**src/rtl/c5_ctrl.sv**
```systemverilog
// c5_ctrl: sequencer for LeNet conv layer C5 (16x5x5 f5 map -> 120-entry f6 vector).
// Issues one kernel tap per cycle for every output channel and steers the external MAC.
// Ports:
//   clk        rising-edge clock
//   rst        synchronous active-high reset
//   c5_start   start pulse, honoured only while idle
//   f5_raddr   f5 read address (tap index), registered
//   w_raddr    weight read address (oc*TAPS+tap), registered
//   c5_clr     MAC loads instead of accumulating; aligned with tap-0 RAM data
//   c5_acc_en  MAC consumes the current product; aligned with RAM data
//   f6_waddr   f6 write address (output channel), holds between writes
//   f6_wr_en   one-cycle f6 write strobe
//   c5_busy    high while issuing or flushing
//   c5_done    one-cycle end-of-layer pulse
module c5_ctrl #(
   parameter int unsigned OUT_CH   = 120,
   parameter int unsigned TAPS     = 25,
   parameter int unsigned DATA_LAT = 1,
   parameter int unsigned MAC_LAT  = 2
) (
   input  logic        clk,
   input  logic        rst,
   input  logic        c5_start,
   output logic [4:0]  f5_raddr,
   output logic [11:0] w_raddr,
   output logic        c5_clr,
   output logic        c5_acc_en,
   output logic [6:0]  f6_waddr,
   output logic        f6_wr_en,
   output logic        c5_busy,
   output logic        c5_done
);

   // Stage counts measured from the issue cycle.
   localparam int unsigned AccLen   = 1 + DATA_LAT;
   localparam int unsigned WrLen    = AccLen + MAC_LAT;
   localparam int unsigned FlushLen = DATA_LAT + MAC_LAT + 1;

   typedef enum logic [1:0] {StIdle, StRun, StFlush, StDone} state_e;

   state_e             state_q, state_d;
   logic [4:0]         tap_q, tap_d;
   logic [6:0]         oc_q, oc_d;
   logic [11:0]        wcnt_q, wcnt_d;
   logic [2:0]         flush_q, flush_d;
   logic [6:0]         wr_idx_q;
   logic [4:0]         f5_raddr_q;
   logic [11:0]        w_raddr_q;
   logic [6:0]         f6_waddr_q;
   logic [AccLen-1:0]  acc_v_q;
   logic [AccLen-1:0]  clr_v_q;
   logic [WrLen-1:0]   wr_v_q;

   logic issue, issue_clr, issue_last, start_acc;

   always_comb begin
      state_d    = state_q;
      tap_d      = tap_q;
      oc_d       = oc_q;
      wcnt_d     = wcnt_q;
      flush_d    = flush_q;
      issue      = 1'b0;
      issue_clr  = 1'b0;
      issue_last = 1'b0;
      start_acc  = 1'b0;
      unique case (state_q)
         StIdle: begin
            if (c5_start) begin
               start_acc = 1'b1;
               state_d   = StRun;
               tap_d     = '0;
               oc_d      = '0;
               wcnt_d    = '0;
            end
         end
         StRun: begin
            issue      = 1'b1;
            issue_clr  = (tap_q == 5'd0);
            issue_last = (tap_q == 5'(TAPS - 1));
            wcnt_d     = wcnt_q + 12'd1;
            if (tap_q == 5'(TAPS - 1)) begin
               tap_d = '0;
               if (oc_q == 7'(OUT_CH - 1)) begin
                  state_d = StFlush;
                  flush_d = '0;
               end else begin
                  oc_d = oc_q + 7'd1;
               end
            end else begin
               tap_d = tap_q + 5'd1;
            end
         end
         StFlush: begin
            // Wait for the final MAC result to be written before signalling done.
            if (flush_q == 3'(FlushLen - 1)) begin
               state_d = StDone;
            end else begin
               flush_d = flush_q + 3'd1;
            end
         end
         StDone: state_d = StIdle;
         default: state_d = StIdle;
      endcase
   end

   always_ff @(posedge clk) begin
      if (rst) begin
         state_q    <= StIdle;
         tap_q      <= '0;
         oc_q       <= '0;
         wcnt_q     <= '0;
         flush_q    <= '0;
         wr_idx_q   <= '0;
         f5_raddr_q <= '0;
         w_raddr_q  <= '0;
         f6_waddr_q <= '0;
         acc_v_q    <= '0;
         clr_v_q    <= '0;
         wr_v_q     <= '0;
      end else begin
         state_q <= state_d;
         tap_q   <= tap_d;
         oc_q    <= oc_d;
         wcnt_q  <= wcnt_d;
         flush_q <= flush_d;
         acc_v_q <= {acc_v_q[AccLen-2:0], issue};
         clr_v_q <= {clr_v_q[AccLen-2:0], issue_clr};
         wr_v_q  <= {wr_v_q[WrLen-2:0], issue_last};
         if (issue) begin
            f5_raddr_q <= tap_q;
            w_raddr_q  <= wcnt_q;
         end
         // Channel index advances one stage ahead so it lines up with the write strobe.
         if (start_acc) begin
            wr_idx_q <= '0;
         end else if (wr_v_q[WrLen-2]) begin
            f6_waddr_q <= wr_idx_q;
            wr_idx_q   <= wr_idx_q + 7'd1;
         end
      end
   end

   assign f5_raddr  = f5_raddr_q;
   assign w_raddr   = w_raddr_q;
   assign f6_waddr  = f6_waddr_q;
   assign c5_acc_en = acc_v_q[AccLen-1];
   assign c5_clr    = clr_v_q[AccLen-1];
   assign f6_wr_en  = wr_v_q[WrLen-1];
   assign c5_busy   = (state_q == StRun) || (state_q == StFlush);
   assign c5_done   = (state_q == StDone);

endmodule

```
**config.mk**
```make
export PLATFORM = ihp-sg13g2
export DESIGN_NAME = c5_ctrl
export DESIGN_NICKNAME = d
export VERILOG_FILES = /design/src/rtl/c5_ctrl.sv
export SDC_FILE = /design/constraint.sdc
export NUM_CORES = 1
export LEC_CHECK = 0
export ABC_AREA = 1
export BUFFER_PORTS_ARGS = -buffer_cell sg13g2_buf_2
export CAP_MARGIN = 0
export CORE_MARGIN = 24
export CORE_UTILIZATION = 40
export DETAILED_ROUTE_END_ITERATION = 10
export PLACE_DENSITY = 0.69
export SYNTH_ARGS = -nofsm -noshare
export SYNTH_HDL_FRONTEND = slang
export SYNTH_SLANG_ARGS = --single-unit
export TNS_END_PERCENT = 10
```
**constraint.sdc**
```tcl
create_clock -name clk -period 2 [get_ports clk]
set_input_delay 0.4 -clock clk [delete_from_list [all_inputs] [get_ports clk]]
set_output_delay 0.4 -clock clk [all_outputs]
set_load 0.02 [all_outputs]
```
==> results of run 1 <==
-- cell usage after synthesis, types with 2 or more instances --
master and n:
dfrbpq_1 68, inv_1 46, a21oi_1 45, nand2_1 37, o21ai_1 29, nor2_1 26
nor3_1 22, nor2b_1 13, nand3_1 12, buf_1 8, nor2_2 5, inv_2 4
nand2b_1 4, a221oi_1 3, buf_2 3, nand3b_1 3, nand4_1 3, nand2_2 2
nor2b_2 2
-- cells in the final DEF, fill, tap and decap left out, drive strengths merged, types with 15 or more instances in the layout --
cell	netlist	layout
nand2	39	39
nor3	23	23
buf	12	63
inv	51	63
nor2	31	31
nor2b	15	15
tiehi	1	68
dfrbpq	68	68
a21oi	45	45
o21ai	29	29
-- registers in the layout (all words and copies together) (netlist names) --
name	count
wr_v_q	4
wcnt_q	12
tap_q	5
wr_idx_q	7
w_raddr	12
flush_q	3
f5_raddr	5
clr_v_q	2
state_q	2
f6_waddr	7
acc_v_q	2
oc_q	7
-- final cells by class --
type | instances | area (um^2) | area share [%]
Sequential cell | 68 | 3330 | 48.8
Multi-Input combinational cell | 210 | 1860 | 27.2
Tie cell | 68 | 494 | 7.24
Clock buffer | 17 | 392 | 5.75
Timing Repair Buffer | 46 | 392 | 5.75
Inverter | 51 | 290 | 4.26
Clock inverter | 12 | 65.3 | 0.958
-- through the flow --
stage	worst slack, ns	hold slack, ns	util (%)
after global routing	0.263	0.258	50.9
after floorplan	0.874	0.246	-
after CTS	0.387	0.254	50.9
final	0.413	0.257	50.9
after global placement	0.604	0.249	47.5
after detailed placement	0.564	0.248	47.5
-- routing by layer --
layer	GRT usage, %	up-vias
Metal5	0	-
Metal4	0	0
Metal3	7.86	22
Metal2	11.5	1052
Metal1	-	1360
-- worst max-delay path: stages (launching register included) --
cell and delay (ns):
dfrbpq_1 0.23, inv_1 0.09, nor2_2 0.16, inv_2 0.07, buf_1 0.14, nand2b_1 0.06
buf_2 0.10
-- power groups by stage --
stage | registers, W | clock network [W] | logic, W
floorplan | 0.00200 | 0 | 0.000155
global placement | 0.00198 | 0 | 0.000266
detailed placement | 0.00198 | 0 | 0.000272
CTS | 0.00196 | 0.00102 | 0.000272
global route | 0.00197 | 0.00108 | 0.000308
finish | 0.00196 | 0.00100 | 0.000269
-- cells by family after synthesis --
kind of cell           count (synthesis)  synth area share (%)
AO/OA/AOI/OAI                         77                  12.8
other                                  1                 0.130
AND/OR/NAND/NOR                      133                  20.4
flip-flops                            68                  59.6
buffers and inverters                 63                  6.99
-- path summary, 6_finish.rpt --
path / slack, ns / start / end / cells past startpoint
max: 0.41 / state_q[0] / c5_busy / 6
min: 0.26 / wr_v_q[1] / wr_v_q[2] / 1
max reg2reg: 0.64 / state_q[0] / w_raddr[5] / 7
min reg2reg: 0.26 / wr_v_q[1] / wr_v_q[2] / 1
==> results.yml, run 1 <==
sta:
  fmax_mhz: 630
  rsz0062_at_grt: "no"
  slew_violations: 0
  setup_viol: 0
  drv_fanout: 1
  slew-limit-headroom_pct: 88.6
  final-hold-violation-count: 0
  finClkSkew_ns: 0.00335
  finalCriticalPeriod_ns: 1.59
  worst_pin_slew_ns: 0.285
  period_share_pct: 79.3
  fin_tns_setup_ns: 0
worst_setup_path:
  crit_path_start_kind: "flip-flop"
  cp_data_arrival_time_ns: 1.19
  crit_type: "flip-flop to primary output"
  cp_max_fo: 7
  required_ns: 1.60
  endpoint_kind: "primary output"
flow_run:
  drv_cap: 0
routing:
  vias_per_cell: 5.16
  topRoutingLayerUsed: "Metal4"
  drc: 0
  post_drt_wl_per_cell_um: 19.4
  metal4_length_um: 91
  wl_um: 9160
  vias: 2434
  wl_metal3_um: 4010
  firstDrtPassIters: 4
  drtIter0Drc: 140
  drt-metal2-wl_um: 5060
  ant_nets: 0
logic_synthesis:
  syn_inst: 342
  yosysWarningCount: 1
  synth-seq-cells: 68
  synth_flop_cell: "dfrbpq_1"
  synth_area_per_cell_um2: 16.3
  synth_top_area_share_pct: 59.6
  ys_seq_area_share_pct: 59.6
  synth_top_cell_by_area: "dfrbpq_1"
  yosys.cell_types.count: 26
  yosys-top-cells-area: "dfrbpq_1 60%, a21oi_1 7.3%, nand2_1 4.8%, o21ai_1 4.7%, inv_1 4.5%"
  synth_area_um2: 5580
cts:
  cts_hold_buf: 0
  clock_latency_ns: 0.33
  path_clk_slew_ns: 0.03
  clock_path_buffers: 2
  root_buffer: "buf_4"
  cts_setup_buffers: 0
  cts-resized-gates: 0
  ctsHtreeMaxLevel: 4
  numCtsBuffers: 17
  clock-sinks: 68
  cts_tree: "done"
power_and_ir_drop:
  leakage_nw: 435
  irDropWorstVdd_mv: 5.40
  power_frac_clock_pct: 30.9
  comb_power_share_pct: 8.3
  power.internal_w: 0.00264
  power_w: 0.00323
  power.density_nw_per_um2: 474
  switching_power_w: 0.000592
  power_frac_seq_pct: 60.7
  swShare_pct: 18.3
floorplanning:
  initial_core_util_pct: 41.7
  dieArea_um2: 27600
  die_h_um: 166
  io_pins: 32
  die_w_um: 166
  tapCellCount: 0
  rows: 30
  core_area_um2: 13400
global_route:
  grt_usage_pct: 4.75
  grt-ovfl-total: 0
  grt_max_degree: 17
  antenna_found_initial: 0
  grt_first_pass_wirelength_um: 15200
  grt_pass1_vias: 2557
hold_path:
  worstHoldPathType: "flip-flop to flip-flop"
layout:
  syn2layout_area_growth_pct: 22.1
  stdcell_count: 472
  drive_above_1_share_pct: 13.6
  antennaDiodeCount: 0
  nets: 465
  fillers: 794
  fin_area_um2: 6820
placement:
  io_buffers: 31
  placed_cells: 443
  hpwl_um: 7270
  gp_congestion: 0.490
  placed_cell_area_um2: 6360
outcome:
  status: "finished with violations"
  violations: "max-fanout violations"
Note: power is estimated with default switching activity, not from simulation.
==> run 2: changes to the inputs <==
- clock period: 2 -> 1.5 ns (I/O delays scaled with it)
==> results.yml, run 2 (synthesis gave the netlist of run 1 again) <==
outcome:
  status: "finished with violations"
  violations: "max-fanout violations"
worst_setup_path:
  crit_type: "flip-flop to primary output"
  reg2reg_slack_ns: 0.27
  cp_data_arrival_time_ns: 1.07
  reg2reg_to: "wr_idx_q[2]"
  worstReg2RegStart: "state_q[0]"
  r2r_cells: 7
  required_ns: 1.20
  cp_max_fo: 6
  crit_path_start_kind: "flip-flop"
  endpoint_kind: "primary output"
floorplanning:
  die_w_um: 166
  tapCellCount: 0
  rows: 30
  initial_core_util_pct: 41.7
  dieArea_um2: 27600
  core_area_um2: 13400
  io_pins: 32
  die_h_um: 166
layout:
  fillers: 785
  nets: 467
  drive_above_1_share_pct: 13.5
  stdcell_count: 474
  mostFrequentLayoutCells: "68 x dfrbpq_1, 68 x tiehi, 58 x inv_1"
  post-route-util_pct: 51.0
  multiInputGateArea_um2: 1860
  regArea_um2: 3330
  antennaDiodeCount: 0
  syn2layout_area_growth_pct: 22.4
global_route:
  grt_pass1_vias: 2498
  grt_max_degree: 17
  busiest_layer: "Metal2"
  antenna_found_initial: 0
  grt_usage_pct: 4.76
  use_metal4_pct: 0
  grt-ovfl-total: 0
  use_metal2_pct: 11.6
  grt_first_pass_wirelength_um: 15000
  metal3_usage_pct: 7.85
cts:
  clock_latency_ns: 0.33
  numCtsBuffers: 17
  cts_setup_buffers: 0
  root_buffer: "buf_4"
  cts-resized-gates: 0
  clock_path_buffers: 2
  cts_tree: "done"
  cts_hold_buf: 0
  path_clk_slew_ns: 0.03
  ctsHtreeMaxLevel: 4
  clock-sinks: 68
sta:
  final-hold-violation-count: 0
  slew-limit-headroom_pct: 87.6
  rsz0062_at_grt: "no"
  finClkSkew_ns: 0.00602
  fin_tns_setup_ns: 0
  finalCriticalPeriod_ns: 1.37
  setup_ws_ns: 0.126
  period_share_pct: 91.6
  worst_pin_slew_ns: 0.312
  slew_violations: 0
  setup_viol: 0
  fmax_mhz: 728
  drv_fanout: 1
routing:
  drc: 0
  drtIter0Drc: 97
  firstDrtPassIters: 4
  wl_um: 8980
  vias_per_cell: 5.07
  post_drt_wl_per_cell_um: 19.0
  ant_nets: 0
  vias: 2403
placement:
  io_buffers: 31
  hpwl_um: 7010
  place_ws_ns: 0.199
  gp_congestion: 0.499
  placed_cells: 445
hold_path:
  hold_depth: 4
  worstHoldPathType: "primary input to flip-flop"
  worstHoldStart: "rst"
  min_to: "wcnt_q[5]"
power_and_ir_drop:
  leakage_nw: 438
  power_w: 0.00431
  power.density_nw_per_um2: 630
  irDropWorstVdd_mv: 8.57
flow_run:
  drv_cap: 0
run 2: cell types whose count changed in the layout (fill, tap and decap cells not counted), sizes merged:
cell / delta
buf: +2
run 2: worst max path at each step:
stage / startpoint / endpoint / cells after the start
after CTS: state_q[0] / c5_busy / 5
after global placement: c5_start / wr_idx_q[1] / 7
after global routing: state_q[0] / c5_busy / 5
final: state_q[0] / c5_busy / 5
after detailed placement: c5_start / wcnt_q[9] / 7
after floorplan: c5_start / wcnt_q[9] / 7
run 2: final cells by class:
type | instances | share of cell area, %
clock buffers | 17 | 5.73
repair buffers | 48 | 5.95
multi-input cells | 210 | 27.2
clock inverters | 12 | 0.956
flip-flops and latches | 68 | 48.7
tie cells | 68 | 7.22
inverters | 51 | 4.25
run 2: critical path: stages, from the launching register on:
cell	delay, ns
dfrbpq_1	0.23
inv_1	0.09
nor2_2	0.15
inv_2	0.11
nand2b_1	0.06
buf_2	0.10
run 2: per-stage QoR:
stage	cell area (um^2)	hold slack (ns)
after detailed placement	6380	0.252
after global routing	6830	0.223
after global placement	6380	0.249
after floorplan	6070	0.246
final	6830	0.226
after CTS	6830	0.216
run 2: per-layer routing:
layer   vias to the layer above  wire length, um
Metal5                        -                0
Metal4                        0               90
Metal3                       22             4050
Metal2                     1020             4850
Metal1                     1361                -
run 2: power by group:
part           switching (W)  internal, W  total, W
logic               0.000245     0.000116  0.000361
clock network       0.000503     0.000827   0.00133
registers          0.0000374      0.00258   0.00262
total               0.000785      0.00352   0.00431
==> run 3: changes to the inputs <==
- GPL_TIMING_DRIVEN: default -> 0
==> results.yml, run 3 (synthesis gave the netlist of run 1 again) <==
sta:
  fmax_mhz: 708
  finalCriticalPeriod_ns: 1.41
  setup_viol: 0
  whs_ns: 0.241
  period_share_pct: 94.1
  drv_fanout: 1
  final-hold-violation-count: 0
  finClkSkew_ns: 0.00324
  slew_violations: 0
  slew-limit-headroom_pct: 89.8
  worst_pin_slew_ns: 0.255
worst_setup_path:
  cp_data_arrival_time_ns: 1.11
  endpoint_kind: "primary output"
  cpPeakStageDelay_ns: 0.21
  crit_path_start_kind: "flip-flop"
  worstPathCellList: "inv_1, nor2_2, inv_4, buf_2, buf_8, nand2b_1, buf_2"
  required_ns: 1.20
  cpMostUsedCell: "buf_2"
  slowest_stage: "dfrbpq_2"
  cp_max_fo: 8
  worstReg2RegStart: "state_q[0]"
  crit_type: "flip-flop to primary output"
  crit_start: "state_q[0]"
layout:
  mostFrequentLayoutCells: "68 x tiehi, 67 x dfrbpq_1, 58 x inv_1"
  post-route-util_pct: 51.6
  syn2layout_area_growth_pct: 23.7
  stdcell_count: 480
  final_common_cell: "tiehi"
  nets: 473
  drive_above_1_share_pct: 14.2
  antennaDiodeCount: 0
power_and_ir_drop:
  swShare_pct: 19.0
  power.density_nw_per_um2: 632
  power_frac_seq_pct: 60.0
  leakage_nw: 433
  comb_power_share_pct: 9.2
  power.internal_w: 0.00354
  irDropWorstVdd_mv: 8.54
  power_frac_clock_pct: 30.9
  switching_power_w: 0.000828
cts:
  numCtsBuffers: 17
  clock_path_buffers: 2
  cts_tree: "done"
  root_buffer: "buf_4"
  clock-sinks: 68
  cts_hold_buf: 0
  clock_latency_ns: 0.33
  ctsHtreeMaxLevel: 4
  path_clk_slew_ns: 0.03
routing:
  drtIter0Drc: 120
  vias_per_cell: 5.19
  firstDrtPassIters: 4
  vias: 2492
  drc: 0
  ant_nets: 0
  post_drt_wl_per_cell_um: 20.3
  wl_um: 9760
global_route:
  grt_first_pass_wirelength_um: 16000
  grt-ovfl-total: 0
  grt_usage_pct: 5.02
  antenna_found_initial: 0
  grt_pass1_vias: 2543
  grt_max_degree: 17
placement:
  io_buffers: 30
  placed_cells: 449
  gp_congestion: 0.491
  hpwl_um: 7610
hold_path:
  worstHoldPathType: "primary input to flip-flop"
  worstHoldStart: "rst"
floorplanning:
  rows: 30
  initial_core_util_pct: 41.7
  die_w_um: 166
  dieArea_um2: 27600
  tapCellCount: 0
  die_h_um: 166
  io_pins: 32
  core_area_um2: 13400
outcome:
  violations: "max-fanout violations"
  status: "finished with violations"
flow_run:
  drv_cap: 0
[run 3: changes by cell type in the layout (fill, tap and decap cells not counted)]
cell      previous run  this run
inv_2                4         3
buf_1               16        19
buf_4                1         2
buf_8               16        17
buf_2               32        33
dfrbpq_1            68        67
inv_4                1         2
dfrbpq_2             0         1
[run 3: final timing paths]
check	depth (start not counted)	slack [ns]	to
min reg2reg	1	0.26	acc_v_q[1]
max reg2reg	8	0.12	wcnt_q[1]
max	7	0.09	c5_busy
min	2	0.24	state_q[1]
[run 3: power groups by stage]
stage | clock network, W | logic, W | registers (W)
floorplan | 0 | 0.000206 | 0.00267
global placement | 0 | 0.000367 | 0.00264
detailed placement | 0 | 0.000389 | 0.00264
CTS | 0.00138 | 0.000394 | 0.00262
global route | 0.00145 | 0.000449 | 0.00262
finish | 0.00135 | 0.000401 | 0.00262
[run 3: final cells by class]
| cell class | count | area [um^2] |
|---|---|---|
| clock inverter | 12 | 65.3 |
| tie | 68 | 494 |
| buffer | 12 | 99.8 |
| clock buffer | 17 | 392 |
| sequential | 68 | 3330 |
| fill | 774 | 6480 |
| timing repair buffer | 42 | 376 |
| multi-input combinational | 210 | 1860 |
| inverter | 51 | 294 |
[run 3: per-layer routing]
layer / global-route usage (%) / up-vias / wire [um]
Metal1: - / 1370 / -
Metal2: 12.6 / 1095 / 5340
Metal3: 8.04 / 27 / 4330
Metal4: 0 / 0 / 88
Metal5: 0 / - / 0
[run 3: metrics by stage]
step | total power [W] | TNS [ns] | setup WS, ns | area [um^2]
detailed placement | 0.00303 | 0 | 0.0476 | 6420
global route | 0.00453 | -0.000257 | -0.000257 | 6910
CTS | 0.00439 | 0 | 0.00509 | 6880
finish | 0.00437 | 0 | 0.0885 | 6910
floorplan | 0.00288 | 0 | 0.474 | 6070
global placement | 0.00301 | 0 | 0.168 | 6340
[run 3: worst max-delay path, delay by kind of cell (launching register included)]
family	cells	cell delay, ns
flops	1	0.21
simple gates	2	0.14
buf+inv	5	0.42
[run 3: what timing repair did]
action / in CTS / in global routing
gates resized for setup: 2 / 3
setup buffers: 1 / 1
pin swaps: 1 / 1
endpoints found under the setup margin: 1 / 1
